===== config.mk =====
export PLATFORM = ihp-sg13g2
export DESIGN_NAME = data_read_controller_flat
export DESIGN_NICKNAME = d
export VERILOG_FILES = /design/src/rtl/data_read_controller_if.sv /design/src/rtl/data_read_controller.sv /design/src/flat_wrapper.sv
export SDC_FILE = /design/constraint.sdc
export NUM_CORES = 1
export LEC_CHECK = 0
export ABC_CLOCK_PERIOD_IN_PS = 8400
export BUFFER_PORTS_ARGS = -buffer_cell sg13g2_buf_2
export CORE_MARGIN = 30
export CORE_UTILIZATION = 30
export DETAILED_ROUTE_END_ITERATION = 10
export MAX_ROUTING_LAYER = Metal4
export PLACE_DENSITY_LB_ADDON = 0.15
export SLEW_MARGIN = 30
export SYNTH_ARGS = -nofsm -noshare
export SYNTH_HDL_FRONTEND = slang
export SYNTH_SLANG_ARGS = --single-unit

===== constraint.sdc =====
create_clock -name clk -period 8.4 [get_ports clk]
set_input_delay 0.42 -clock clk [delete_from_list [all_inputs] [get_ports clk]]
set_output_delay 0.42 -clock clk [all_outputs]
set_load 0.01 [all_outputs]

===== src/rtl/data_read_controller_if.sv =====
// rtl/data_read_controller_if.sv - RAM read port and byte transmit stream of data_read_controller.
// master: controller side; slave: RAM/transmitter side.
interface data_read_controller_if;
  logic        ram_rd_en;
  logic [10:0] ram_rd_addr;
  logic [31:0] ram_rd_data;
  logic [7:0]  tx_data;
  logic        tx_valid;
  logic        tx_ready;

  modport master (
    output ram_rd_en, ram_rd_addr, tx_data, tx_valid,
    input  ram_rd_data, tx_ready
  );

  modport slave (
    input  ram_rd_en, ram_rd_addr, tx_data, tx_valid,
    output ram_rd_data, tx_ready
  );
endinterface


===== src/rtl/data_read_controller.sv =====
// rtl/data_read_controller.sv - reads signed int32 words from RAM and streams them as ASCII decimal.
// Optional macro READ_EOL_EN: append CR LF after the last word of every pass.
module data_read_controller (
  input  logic                          clk,
  input  logic                          rst,
  input  logic                          start,
  input  logic [10:0]                   total_count,
  data_read_controller_if.master        bus,
  output logic                          busy,
  output logic [10:0]                   read_count,
  output logic                          done
);

`ifdef READ_EOL_EN
  typedef enum logic [3:0] {
    S_IDLE, S_READ, S_WAIT, S_LOAD, S_CONV, S_SIGN, S_DIGIT, S_SEP, S_EOL, S_DONE
  } state_t;
`else
  typedef enum logic [3:0] {
    S_IDLE, S_READ, S_WAIT, S_LOAD, S_CONV, S_SIGN, S_DIGIT, S_SEP, S_DONE
  } state_t;
`endif

  state_t      r_state;
  state_t      w_next;

  logic [10:0] r_total;
  logic [10:0] r_count;
  logic [10:0] r_addr;
  logic [31:0] r_word;
  logic        r_neg;
  logic [31:0] r_mag;
  logic [3:0]  r_stack [0:9];
  logic [3:0]  r_depth;
`ifdef READ_EOL_EN
  logic        r_eol_lf;
`endif

  logic        w_fire;
  logic        w_last_word;
  logic [31:0] w_mag_div;
  logic [3:0]  w_digit;
  logic [3:0]  w_top;

  assign w_fire      = bus.tx_valid && bus.tx_ready;
  assign w_last_word = ({1'b0, r_count} + 12'd1) >= {1'b0, r_total};
  assign w_mag_div   = r_mag / 32'd10;
  assign w_digit     = 4'(r_mag % 32'd10);
  assign w_top       = r_stack[r_depth - 4'd1];

  always_ff @(posedge clk) begin
    if (rst) begin
      r_state <= S_IDLE;
    end else begin
      r_state <= w_next;
    end
  end

  always_comb begin
    w_next = r_state;
    case (r_state)
      S_IDLE: begin
        if (start) begin
`ifdef READ_EOL_EN
          w_next = (total_count == 11'd0) ? S_EOL : S_READ;
`else
          w_next = (total_count == 11'd0) ? S_DONE : S_READ;
`endif
        end
      end
      S_READ: w_next = S_WAIT;
      S_WAIT: w_next = S_LOAD;
      S_LOAD: w_next = S_CONV;
      S_CONV: begin
        // A negative word spends a cycle on '-'; a positive one goes straight to digits.
        if (w_mag_div == 32'd0) w_next = r_neg ? S_SIGN : S_DIGIT;
      end
      S_SIGN: begin
        if (w_fire) w_next = S_DIGIT;
      end
      S_DIGIT: begin
        if (w_fire && r_depth == 4'd1) begin
`ifdef READ_EOL_EN
          w_next = w_last_word ? S_EOL : S_SEP;
`else
          w_next = w_last_word ? S_DONE : S_SEP;
`endif
        end
      end
      S_SEP: begin
        if (w_fire) w_next = S_READ;
      end
`ifdef READ_EOL_EN
      S_EOL: begin
        if (w_fire && r_eol_lf) w_next = S_DONE;
      end
`endif
      S_DONE: w_next = S_IDLE;
      default: w_next = S_IDLE;
    endcase
  end

  always_comb begin
    bus.ram_rd_en   = 1'b0;
    bus.ram_rd_addr = r_addr;
    bus.tx_valid    = 1'b0;
    bus.tx_data     = 8'h00;
    done            = 1'b0;
    busy            = (r_state != S_IDLE);
    read_count      = r_count;
    case (r_state)
      S_READ:  bus.ram_rd_en = 1'b1;
      S_SIGN: begin
        bus.tx_valid = 1'b1;
        bus.tx_data  = 8'h2D;
      end
      S_DIGIT: begin
        bus.tx_valid = 1'b1;
        bus.tx_data  = 8'h30 + {4'h0, w_top};
      end
      S_SEP: begin
        bus.tx_valid = 1'b1;
        bus.tx_data  = 8'h20;
      end
`ifdef READ_EOL_EN
      S_EOL: begin
        bus.tx_valid = 1'b1;
        bus.tx_data  = r_eol_lf ? 8'h0A : 8'h0D;
      end
`endif
      S_DONE:  done = 1'b1;
      default: ;
    endcase
  end

  always_ff @(posedge clk) begin
    if (rst) begin
      r_total <= '0;
      r_count <= '0;
      r_addr  <= '0;
      r_word  <= '0;
      r_neg   <= 1'b0;
      r_mag   <= '0;
      r_depth <= '0;
      for (int i = 0; i < 10; i++) r_stack[i] <= '0;
`ifdef READ_EOL_EN
      r_eol_lf <= 1'b0;
`endif
    end else begin
      case (r_state)
        S_IDLE: begin
          if (start) begin
            r_total <= total_count;
            r_count <= '0;
            r_addr  <= '0;
            r_depth <= '0;
`ifdef READ_EOL_EN
            r_eol_lf <= 1'b0;
`endif
          end
        end
        // The RAM word is only valid during WAIT, so it is held for LOAD to decode.
        S_WAIT: r_word <= bus.ram_rd_data;
        S_LOAD: begin
          r_neg   <= r_word[31];
          r_mag   <= r_word[31] ? (~r_word + 32'd1) : r_word;
          r_depth <= '0;
        end
        S_CONV: begin
          r_stack[r_depth] <= w_digit;
          r_depth          <= r_depth + 4'd1;
          r_mag            <= w_mag_div;
        end
        S_DIGIT: begin
          if (w_fire) begin
            r_depth <= r_depth - 4'd1;
            if (r_depth == 4'd1) r_count <= r_count + 11'd1;
          end
        end
        S_SEP: begin
          if (w_fire) r_addr <= r_addr + 11'd1;
        end
`ifdef READ_EOL_EN
        S_EOL: begin
          if (w_fire) r_eol_lf <= 1'b1;
        end
`endif
        default: ;
      endcase
    end
  end

endmodule


===== src/flat_wrapper.sv =====
// flat-port wrapper written by rule: the top's interface ports become plain ports
module data_read_controller_flat 
  (clk, rst, start, total_count, busy, read_count, done, bus_ram_rd_en, bus_ram_rd_addr, bus_tx_data, bus_tx_valid, bus_ram_rd_data, bus_tx_ready);
  data_read_controller_if bus_i ();
  input  logic clk;
  input  logic rst;
  input  logic start;
  input  logic [10:0] total_count;
  output logic busy;
  output logic [10:0] read_count;
  output logic done;
  output wire logic [$bits(bus_i.ram_rd_en)-1:0] bus_ram_rd_en;
  output wire logic [$bits(bus_i.ram_rd_addr)-1:0] bus_ram_rd_addr;
  output wire logic [$bits(bus_i.tx_data)-1:0] bus_tx_data;
  output wire logic [$bits(bus_i.tx_valid)-1:0] bus_tx_valid;
  input wire logic [$bits(bus_i.ram_rd_data)-1:0] bus_ram_rd_data;
  input wire logic [$bits(bus_i.tx_ready)-1:0] bus_tx_ready;
  assign bus_ram_rd_en = bus_i.ram_rd_en;
  assign bus_ram_rd_addr = bus_i.ram_rd_addr;
  assign bus_tx_data = bus_i.tx_data;
  assign bus_tx_valid = bus_i.tx_valid;
  assign bus_i.ram_rd_data = bus_ram_rd_data;
  assign bus_i.tx_ready = bus_tx_ready;
  data_read_controller u_core (.clk(clk), .rst(rst), .start(start), .total_count(total_count), .bus(bus_i), .busy(busy), .read_count(read_count), .done(done));
endmodule

==> results.md, run 1 <==
- The routed design could run at a clock period as short as 7771 ps.
- For this design, the sink count on the clock tree is 170.
- In this run the tightest slew margin relative to its limit is 0.7612.
- By area the synthesized netlist is led by dfrbpq_1, nand2_1, a21oi_1.
- The latest clock arrival within the worst-skew pair is 310 ps.
- The most numerous cell type found on the critical path is buf_1.
- The count of nets left with antenna violations once routing finished came out at 0.
- The repair_antennas step left the layout with diodes totalling 0.
- Setup violations remaining at the end of the flow were counted as 0.
- The detailed placer's ending HPWL is 49280 um.
- The CTS H-tree depth is 5.
- Max-cap violations in this run came to 0.
- After clock tree synthesis, the clock-pin slew on the worst setup and hold paths is 20 ps.
- The most used flip-flop cell after synthesis is dfrbpq_1.
- The total global-route track usage is 0.08409.
- The remaining global-route overflow is 0.
- The number of clock buffers added by TritonCTS is 49.
- At the end of routability-driven placement, the weighted congestion stood at 0.6336.
- The first TritonRoute pass finished after 5 iterations.
- The initial core utilization is 0.3042.
- STA puts the critical path data arrival time at 7960 ps.
- The root buffer cell chosen for the clock tree is buf_16.
- The kind of end point of the critical path is a flip-flop.
- The flow ran to the end, but the final reports show violations.
- Once layout is complete, the utilization of the core stands at 0.3326.
- The first global-routing pass estimated 96990 um of wire.
- The number of different library cells used by synthesis comes to 46.
- Static timing analysis puts the maximum clock frequency at 0.1287 GHz.
- The share of the Yosys chip area taken by registers is 0.3041.
- The startpoint type of the worst setup path is a flip-flop.
- The area of the mapped netlist is 27390 sq um.
- The classification of the worst setup path is flip-flop to flip-flop.
- Synthesis produced 2030 cells.
- The final-report max-slew violation count is 0.
- The count of endpoints failing hold in the final timing report is 0.
- The full die area is 131100 sq um.
- In the post-synthesis netlist, the cell with the most instances is nand2_1.
- The routed design has 62980 um of wire.
- The count of buffers from port buffering is 78.
- The first routing iteration left 840 violations.
- The via count of the first global-routing pass was 14710.
- Of the post-synthesis cell area, the dominant cell type holds 0.3041.
- The via density per instance is 6.412.
- For the pin with the worst max-slew slack, the measured transition is 598.7 ps.
- The class of the most critical hold timing path is flip-flop to flip-flop.
- The maximum clock skew at final layout is 24.19 ps.
- Among all stages on the critical path, the largest delay is contributed by a221oi_1.
- The routed length per instance is 28.02 um.
- Of the cells placed in the final design, the portion with a size suffix greater than 1 is 0.08941.
- The number of synthesis warnings is 1.
- The required time of the worst setup path is 8580 ps.
- The horizontal die dimension is 362.1 um.
- In this design, the stage delay of the slowest critical-path cell is 330 ps.
- The number of well-tap cells placed is 0.
- The longest clock path from root to sink contains 3 buffers.
- The final reports fail on max-fanout violations.
- TritonCTS built the clock tree.
- Across all setup checks in the final design, the least slack found is 629.5 ps.
- The library cell occupying the most area in the post-synthesis netlist is dfrbpq_1.
- The routed layout has 14420 vias.
- The pin count of the biggest net entering global routing is 17.
- Fill cells in the final layout number 6063.
- The max-fanout violation count is 1.
- By count the netlist is led by nand2_1, a21oi_1, dfrbpq_1, nor2_1, o21ai_1.
- The sequential cells in the finished layout cover a total of 8328 sq um.
- The final cycle utilization of the critical path is 0.9251.
- The vertical extent of the die is 362.1 um.
- The synthesized design contains 170 register bits.
- The area occupied by multi-input gates is 15580 sq um.
- The final-stage net count is 2287.
- The area of the core is 90020 sq um.
- The area growth from synthesis to layout is 9.315%.
- Timing analysis after detailed placement gives a worst setup slack of 401.3 ps.
- The largest fanout on the critical path is 8.
- The I/O pin count is 81.
- Each instance of the synthesized netlist takes up on average 13.49 sq um.
- In this run the core area contains 79 standard-cell rows.
- The post-route DRC violation count is 0.
- The initial antenna violation count is 0.
## final cells by class
cell class              instances  share of cell area
clock buffers                  49             0.07424
clock inverters                10            0.001818
inverters                      57             0.01073
multi-input cells            1516              0.5205
flip-flops and latches        170              0.2782
tie cells                     172             0.04170
repair buffers                274             0.07279
## logic make-up (layout without fill, tap and decap cells)
logic type	Yosys count	count (layout)	synth area share
AND/OR/NAND/NOR	880	880	0.2880
AO/OA/AOI/OAI	498	498	0.1862
buffers and inverters	342	390	0.1265
flip-flops	170	170	0.3041
multiplexers	85	85	0.06659
XOR/XNOR	53	53	0.02809
other	2	172	0.0005301
## worst max-delay path, delay by kind of cell (launching register included)
kind            cells  cell delay [ps]
buf+inv            14             2230
compound gates     15             2490
simple gates       16             2260
flops               1              220
mux                 3              440
## layer usage
metal,wire length [um],track usage,vias up
Metal4,1539,0.0002868,0
Metal3,32030,0.1131,364
Metal1,-,-,7415
Metal5,0,-,-
Metal2,29420,0.1316,6636
## state kept, by name (all words and copies together), names as in the netlist
register / cells
u_core.r_mag: 32
u_core.read_count: 11
u_core.r_total: 11
u_core.r_state: 4
u_core.r_stack: 64
u_core.r_neg: 1
u_core.r_depth: 4
u_core.r_word: 32
u_core.bus.ram_rd_addr: 11
## final timing paths
kind	start	end	slack, ps	cells after the start
hold reg to reg	u_core.r_stack[9][0]$_DFFE_PP_	u_core.r_stack[9][0]$_DFFE_PP_	280	2
setup / recovery	u_core.r_mag[29]$_SDFFE_PP0P_	u_core.r_stack[9][3]$_DFFE_PP_	630	48
setup reg to reg	u_core.r_mag[29]$_SDFFE_PP0P_	u_core.r_stack[9][3]$_DFFE_PP_	630	48
hold / removal	u_core.r_stack[9][0]$_DFFE_PP_	u_core.r_stack[9][0]$_DFFE_PP_	280	2
## stage by stage
stage	hold WS [ps]	setup TNS (ps)	cells	cell area, sq um
6_report	281.1	0	2248	29940
5_1_grt	200.6	-10.29	2248	29940
4_1_cts	252.5	0	2220	29690
3_5_place_dp	280.8	0	2161	27410
3_3_place_gp	284.0	0	2161	27410
2_1_floorplan	262.2	0	2200	28620
## placed cells by master (no fill, tap or decap), drive strengths merged
master and n:
a22oi 59, or4 16, inv 67, and4 17
a21o 29, xnor2 45, and2 29, a21oi 184
xor2 8, nand3 66, nand4 32, nor3 88
nor4 27, and3 19, nand2b 40, o21ai 168
nand2 255, nor2 184, or3 16, nor2b 53
tielo 2, buf 323, mux2 71, or2 22
dfrbpq 170, a221oi 58, nand3b 16, mux4 14
tiehi 170
## timing repair
item / 4_1_cts / 5_1_grt
endpoints found under the setup margin: 0 / 53
hold buffers: 0 / 0
gates resized for setup: 0 / 1
setup buffers: 0 / 28
Power of run 1 is left out: the tool's default activity adds up to more than one toggle a clock period on the data nets, which glitch-free logic cannot reach.
==> run 2, diff against run 1 <==
==> constraint.sdc (replaced) <==
create_clock -name clk -period 8.4 [get_ports clk]
set_input_delay 0.84 -clock clk [delete_from_list [all_inputs] [get_ports clk]]
set_output_delay 0.84 -clock clk [all_outputs]
set_load 0.01 [all_outputs]
==> run 2 against run 1 <==
Against the previous run:
- the flow still finishes with violations (max-fanout violations)
- design area up 0.10%
- first-iteration DRC count down 12%
- sequential share of layout area about the same
- setup slack worse by 15 ps
- maximum frequency down 0.19%
- register-to-register slack worse by 20 ps
- via count about the same
- clock-buffer cell count unchanged
- final cell count up 0.18%
- hold slack better by 0.71 ps
- critical path type unchanged
- largest cell class unchanged
- highest routed layer unchanged
==> results.md, run 2 (synthesis results as in run 1) <==
- The kind of end point of the critical path is a flip-flop.
- The CTS sink count came to 170 (unchanged).
- The via density per instance was 6.401 (-0.18%).
- The initial DRC count is 742 (-12%).
- The count of endpoints failing hold in the final timing report came to 0 (unchanged).
- The number of cells after detailed placement is 2161 (unchanged).
- The clock-pin slew on the worst setup and hold paths is 20 ps (about the same).
- The antenna cell count is 0 (unchanged).
- The worst setup path is launched from a flip-flop.
- The remaining number of nets flagged by the antenna check after routing is 0 (unchanged).
- The total length of routed wires is 63450 um (+0.74%).
- The required time of the worst setup path is 8580 ps (about the same).
- The classification of the worst setup path is flip-flop to flip-flop.
- Clock tree synthesis selected as its root buffer the cell buf_16.
- The checks that failed: max-fanout violations.
- The critical path data arrival time was 7960 ps (about the same).
- The maximum count of clock buffers along a single path is 3 (unchanged).
- The number of well-tap cells placed is 0 (unchanged).
- The largest fanout on the critical path came to 8 (unchanged).
- The routed length per instance is 28.17 um (+0.56%).
- The latest clock arrival within the worst-skew pair is 300 ps (about the same).
- The final core utilization is 0.3329 (+0.0003420).
- The via count is 14410 (-0.0069%).
- The final cycle utilization of the critical path is 0.9269 (+0.001789).
- The final count of negative-setup-slack endpoints is 0 (unchanged).
- The max-fanout violation count is 1 (unchanged).
- Among the stages of the critical path, the cell type that occurs most often is buf_1.
- The final-stage net count came to 2291 (+0.17%).
- The total global-route track usage is 0.08461 (+0.0005196).
- The area growth from synthesis to layout is 9.427%.
- The remaining global-route overflow is 0 (unchanged).
- Leaving out fill and tap cells, the most frequent cell in the layout is nand2_1.
- Among all stages on the critical path, the largest delay is contributed by o21ai_1.
- The weighted congestion reported at the end of routability-driven placement is 0.6337 (about the same).
- The post-route DRC violation count is 0 (unchanged).
- The full die area came to 131100 sq um (unchanged).
- The CTS H-tree depth is 5 (unchanged).
- The routing usage on Metal4 is 0.0008605 (+0.0005737).
- The aggregate negative setup slack is 0 ps (unchanged).
- The setup slack of the most critical reg-to-reg path is 610 ps (-20 ps).
- The largest registers in the layout are u_core.r_stack: 64 flops, u_core.r_mag: 32 flops, u_core.r_word: 32 flops.
- The wire length of the first global-routing pass is 97760 um (+0.79%).
- The via count of the first global-routing pass is 14880 (+1.2%).
- The initial core utilization is 0.3042 (unchanged).
- The detailed placer's ending HPWL is 49380 um (+0.19%).
- The flow ran to the end, but the final reports show violations.
- The filler cell count is 6076 (+0.21%).
- The class of the most critical hold timing path is flip-flop to flip-flop.
- The count of buffers from port buffering came to 78 (unchanged).
- The layer carrying the most global-route usage is Metal2.
- The number of flip-flops under the largest register name came to 64 (unchanged).
- The vertical extent of the die is 362.1 um (unchanged).
- The maximum clock skew at final layout is 16.62 ps (-7.576 ps).
- The area of the core was 90020 sq um (unchanged).
- The global-route Metal2 utilization is 0.1302 (-0.001370).
- The minimum clock period was 7786 ps (+15.03 ps).
- The length of the first detailed-routing pass in iterations is 5 (unchanged).
- The maximum cell stage delay along the critical path is 390 ps (+60 ps).
- The number of clock buffers inserted by TritonCTS came to 49 (unchanged).
- The horizontal die dimension is 362.1 um (unchanged).
- The slew of the pin with the lowest slew margin is 619.7 ps (+21.01 ps).
- The final-report max-slew violation count was 0 (unchanged).
- The number of standard cells in the layout, taps in and fillers out is 2252 (+0.18%).
- The initial antenna violation count is 0 (unchanged).
- The tightest slew margin relative to the limit was 0.7529 (-0.008378).
- The cts-stage hold buffer count is 0 (unchanged).
- The number of rows in the core area is 79 (unchanged).
- The pin count of the biggest net entering global routing is 17 (unchanged).
- The library cells used most frequently in the layout, excluding fill and tap cells, are nand2_1, buf_1, a21oi_1.
- The register with the most flip-flops is u_core.r_stack.
- The I/O pin count is 81 (unchanged).
- The TritonCTS clock tree is done.
- The Metal3 track demand over resource in global routing is 0.1151 (+0.001987).
- The max capacitance violation total is 0 (unchanged).
- The layout cell share with drive strength beyond 1 was 0.08925 (-0.0001588).
- The highest clock rate is 0.1284 GHz (-0.19%).
## run 2: critical path: cells and delay by family, from the launching register on
family	cells	cell delay (ps)
compound gates	17	2840
simple gates	15	2240
buf+inv	15	2100
mux	2	280
flops	1	220
## run 2: layer usage
metal	vias to the layer above	share of wire	wire, um
Metal5	-	0	0
Metal4	0	0.022	1409
Metal3	314	0.51	32420
Metal2	6684	0.47	29610
Metal1	7416	-	-
## run 2: cell type report
cell class              instances  area (sq um)  share of cell area
clock inverters                10         54.43            0.001816
multi-input cells            1516         15590              0.5201
clock buffers                  49          2223             0.07417
flip-flops and latches        170          8328              0.2779
repair buffers                278          2208             0.07368
tie cells                     172          1248             0.04165
inverters                      57         321.1             0.01072
## run 2: path summary, 6_finish.rpt
kind | startpoint | endpoint | cells past startpoint
worst max-delay path | u_core.r_mag[29]$_SDFFE_PP0P_ | u_core.r_stack[7][1]$_SDFFCE_PN0P_ | 49
worst min-delay path | u_core.r_stack[9][0]$_DFFE_PP_ | u_core.r_stack[9][0]$_DFFE_PP_ | 2
worst max register to register | u_core.r_mag[29]$_SDFFE_PP0P_ | u_core.r_stack[7][1]$_SDFFCE_PN0P_ | 49
worst min register to register | u_core.r_stack[9][0]$_DFFE_PP_ | u_core.r_stack[9][0]$_DFFE_PP_ | 2
## run 2: stage by stage
stage	hold WS, ps	area [sq um]	setup slack [ps]
after CTS	285.3	29690	355.0
after global routing	300.6	29970	-70.30
after global placement	283.9	27410	542.6
after floorplan	262.2	28620	2509
after detailed placement	278.8	27410	382.1
final	281.8	29970	614.5
## run 2: repair_timing
| item | in CTS | in global routing |
|---|---|---|
| endpoints found under the setup margin | 0 | 53 |
| setup buffers | 0 | 32 |
| gates resized for setup | 0 | 1 |
Power of run 2 is left out for the same reason.
==> run 3, diff against run 2 <==
--- a/config.mk
+++ b/config.mk
@@ -9,6 +9,7 @@
 export BUFFER_PORTS_ARGS = -buffer_cell sg13g2_buf_2
 export CORE_MARGIN = 30
 export CORE_UTILIZATION = 30
+export CTS_BUF_LIST = sg13g2_buf_8
 export DETAILED_ROUTE_END_ITERATION = 10
 export MAX_ROUTING_LAYER = Metal4
 export PLACE_DENSITY_LB_ADDON = 0.15
==> run 3 against run 2 <==
Against the previous run:
- the run still ends with max-fanout violations unresolved
- utilization fell by 1.2 points
- sequential share of layout area is 1.0 points higher
- critical path depth down 2
- setup slack gained 22 ps
- die area stayed put
- via count barely moved
- register-to-register slack gained 20 ps
- largest cell class unchanged
- flip-flop and latch count unchanged
- routed wire length is 0.14% lower
==> results.md, run 3 (synthesis results as in run 1) <==
- The minimum clock period is 7763 ps (-22.48 ps).
- The latest clock arrival within the worst-skew pair is 320 ps (+20 ps).
- The via count of the first global-routing pass is 14890 (+0.094%).
- The required time of the worst setup path is 8590 ps (about the same).
- The filler cell count was 6160 (+1.4%).
- The antenna cell count is 0 (unchanged).
- The pin count of the biggest net entering global routing is 17 (unchanged).
- The area of the core came to 90020 sq um (unchanged).
- The critical path in this run is classified as flip-flop to flip-flop.
- The startpoint type of the worst setup path is a flip-flop.
- The worst setup slack after placement is 382.1 ps (unchanged).
- The via density per instance was 6.386 (-0.23%).
- The largest fanout on the critical path is 8 (unchanged).
- The horizontal die dimension is 362.1 um (unchanged).
- Among all stages on the critical path, the largest delay is contributed by o21ai_1.
- The initial core utilization came to 0.3042 (unchanged).
- The count of endpoints failing hold in the final timing report is 0 (unchanged).
- The area growth from synthesis to layout is 5.631%.
- The flow ran to the end, but the final reports show violations.
- The total length of routed wires came to 63360 um (-0.14%).
- The length of the first detailed-routing pass in iterations is 4 (-1).
- The post-route DRC violation count was 0 (unchanged).
- The initial antenna violation count is 0 (unchanged).
- The initial DRC count came to 755 (+1.8%).
- The number of rows in the core area came to 79 (unchanged).
- The final count of negative-setup-slack endpoints is 0 (unchanged).
- The CTS H-tree depth is 5 (unchanged).
- STA classifies the critical path endpoint as a flip-flop.
- The I/O pin count is 81 (unchanged).
- The detailed placer's ending HPWL is 49380 um (unchanged).
- The max-fanout violation count was 1 (unchanged).
- The weighted congestion reported at the end of routability-driven placement is 0.6337 (unchanged).
- The vertical extent of the die is 362.1 um (unchanged).
- The area occupied by multi-input gates is 15590 sq um (unchanged).
- The top cell types in the final layout, fill and taps aside, are nand2_1, buf_1, a21oi_1.
- The tightest slew margin relative to the limit came to 0.7543 (+0.001488).
- The critical path data arrival time is 7960 ps (about the same).
- The final-stage net count came to 2294 (+0.13%).
- The routed length per instance is 28.10 um (-0.27%).
- The area used by sequential logic in the layout is 8328 sq um (unchanged).
- The number of standard cells in the layout, taps in and fillers out came to 2255 (+0.13%).
- TritonCTS built the clock tree.
- The final reports fail on max-fanout violations.
- The slew of the pin with the lowest slew margin is 615.9 ps (-3.731 ps).
- The remaining global-route overflow was 0 (unchanged).
- The highest clock rate is 0.1288 GHz (+0.29%).
- The library cell used most frequently in the layout, excluding fill and tap cells, is nand2_1.
- The layout cell share with drive strength beyond 1 is 0.08914 (-0.0001187).
- The via count came to 14400 (-0.097%).
- The max capacitance violation total is 0 (unchanged).
- The smallest setup slack after layout is 636.9 ps (+22.48 ps).
- The largest registers in the layout are u_core.r_stack: 64 flops, u_core.r_mag: 32 flops, u_core.r_word: 32 flops.
- The final cycle utilization of the critical path was 0.9242 (-0.002676).
- The clock root buffer master is buf_8.
- The count of buffers from port buffering is 78 (unchanged).
- The most numerous cell type found on the critical path is buf_1.
- The class of the most critical hold timing path is flip-flop to flip-flop.
- The number of well-tap cells placed came to 0 (unchanged).
- The final-report max-slew violation count is 0 (unchanged).
- The wire length of the first global-routing pass came to 97780 um (about the same).
- The aggregate negative setup slack is 0 ps (unchanged).
- The remaining number of nets flagged by the antenna check after routing is 0 (unchanged).
- The total global-route track usage is 0.08452 (-0.00008824).
- The register with the most flip-flops is u_core.r_stack.
- The number of flip-flops under the largest register name is 64 (unchanged).
- The CTS sink count is 170 (unchanged).
- The number of clock buffers inserted by TritonCTS is 49 (unchanged).
- The clock-pin slew on the worst setup and hold paths is 30 ps (about the same).
- Setup repair after global routing left no endpoint under its margin.
- The maximum count of clock buffers along a single path is 3 (unchanged).
- The maximum clock skew at final layout is 9.868 ps (-6.750 ps).
- The maximum cell stage delay along the critical path was 400 ps (about the same).
- The full die area is 131100 sq um (unchanged).
- The number of cells after detailed placement is 2161 (unchanged).
==> run 3: repair_timing <==
action	4_1_cts	5_1_grt
setup endpoints to repair	0	53
endpoints found under the hold margin	0	0
hold buffers	0	0
gates resized for setup	0	1
setup buffers	0	35
==> run 3: path summary, 6_finish.rpt <==
check,slack [ps],to,startpoint,depth (start not counted)
setup reg to reg,640,u_core.r_stack[4][1]$_SDFFCE_PN0P_,u_core.r_mag[29]$_SDFFE_PP0P_,47
setup / recovery,640,u_core.r_stack[4][1]$_SDFFCE_PN0P_,u_core.r_mag[29]$_SDFFE_PP0P_,47
hold / removal,280,u_core.r_stack[9][0]$_DFFE_PP_,u_core.r_stack[9][0]$_DFFE_PP_,2
hold reg to reg,280,u_core.r_stack[9][0]$_DFFE_PP_,u_core.r_stack[9][0]$_DFFE_PP_,2
==> run 3: area by class of cell <==
cell class	instances	area share
Multi-Input combinational cell	1516	0.5388
Sequential cell	170	0.2879
Timing Repair Buffer	281	0.07727
Tie cell	172	0.04315
Clock buffer	49	0.03995
Inverter	57	0.01110
Clock inverter	10	0.001882
==> run 3: per-stage QoR <==
| step | hold slack (ps) | cell area (sq um) | utilization |
|---|---|---|---|
| 2_1_floorplan | 262.2 | 28620 | - |
| 3_3_place_gp | 283.9 | 27410 | 0.3045 |
| 5_1_grt | 302.4 | 28930 | 0.3214 |
| 3_5_place_dp | 278.8 | 27410 | 0.3045 |
| 6_report | 281.7 | 28930 | 0.3214 |
| 4_1_cts | 286.7 | 28620 | 0.3179 |
==> run 3: worst max-delay path: cells and delay by family (launching register included) <==
family,cells,cell delay (ps)
DFF,1,230
and+or+nand+nor,17,2380
AOI/OAI and AO/OA,14,2560
buffers and inverters,13,2040
muxes,3,430
==> run 3: routing by layer <==
layer   wire length [um]  track usage  vias to the layer above
Metal5                 0            -                        -
Metal4              1325    0.0007968                        0
Metal3             32530       0.1154                      282
Metal1                 -            -                     7420
Metal2             29500       0.1296                     6698
Power of run 3 is left out for the same reason.
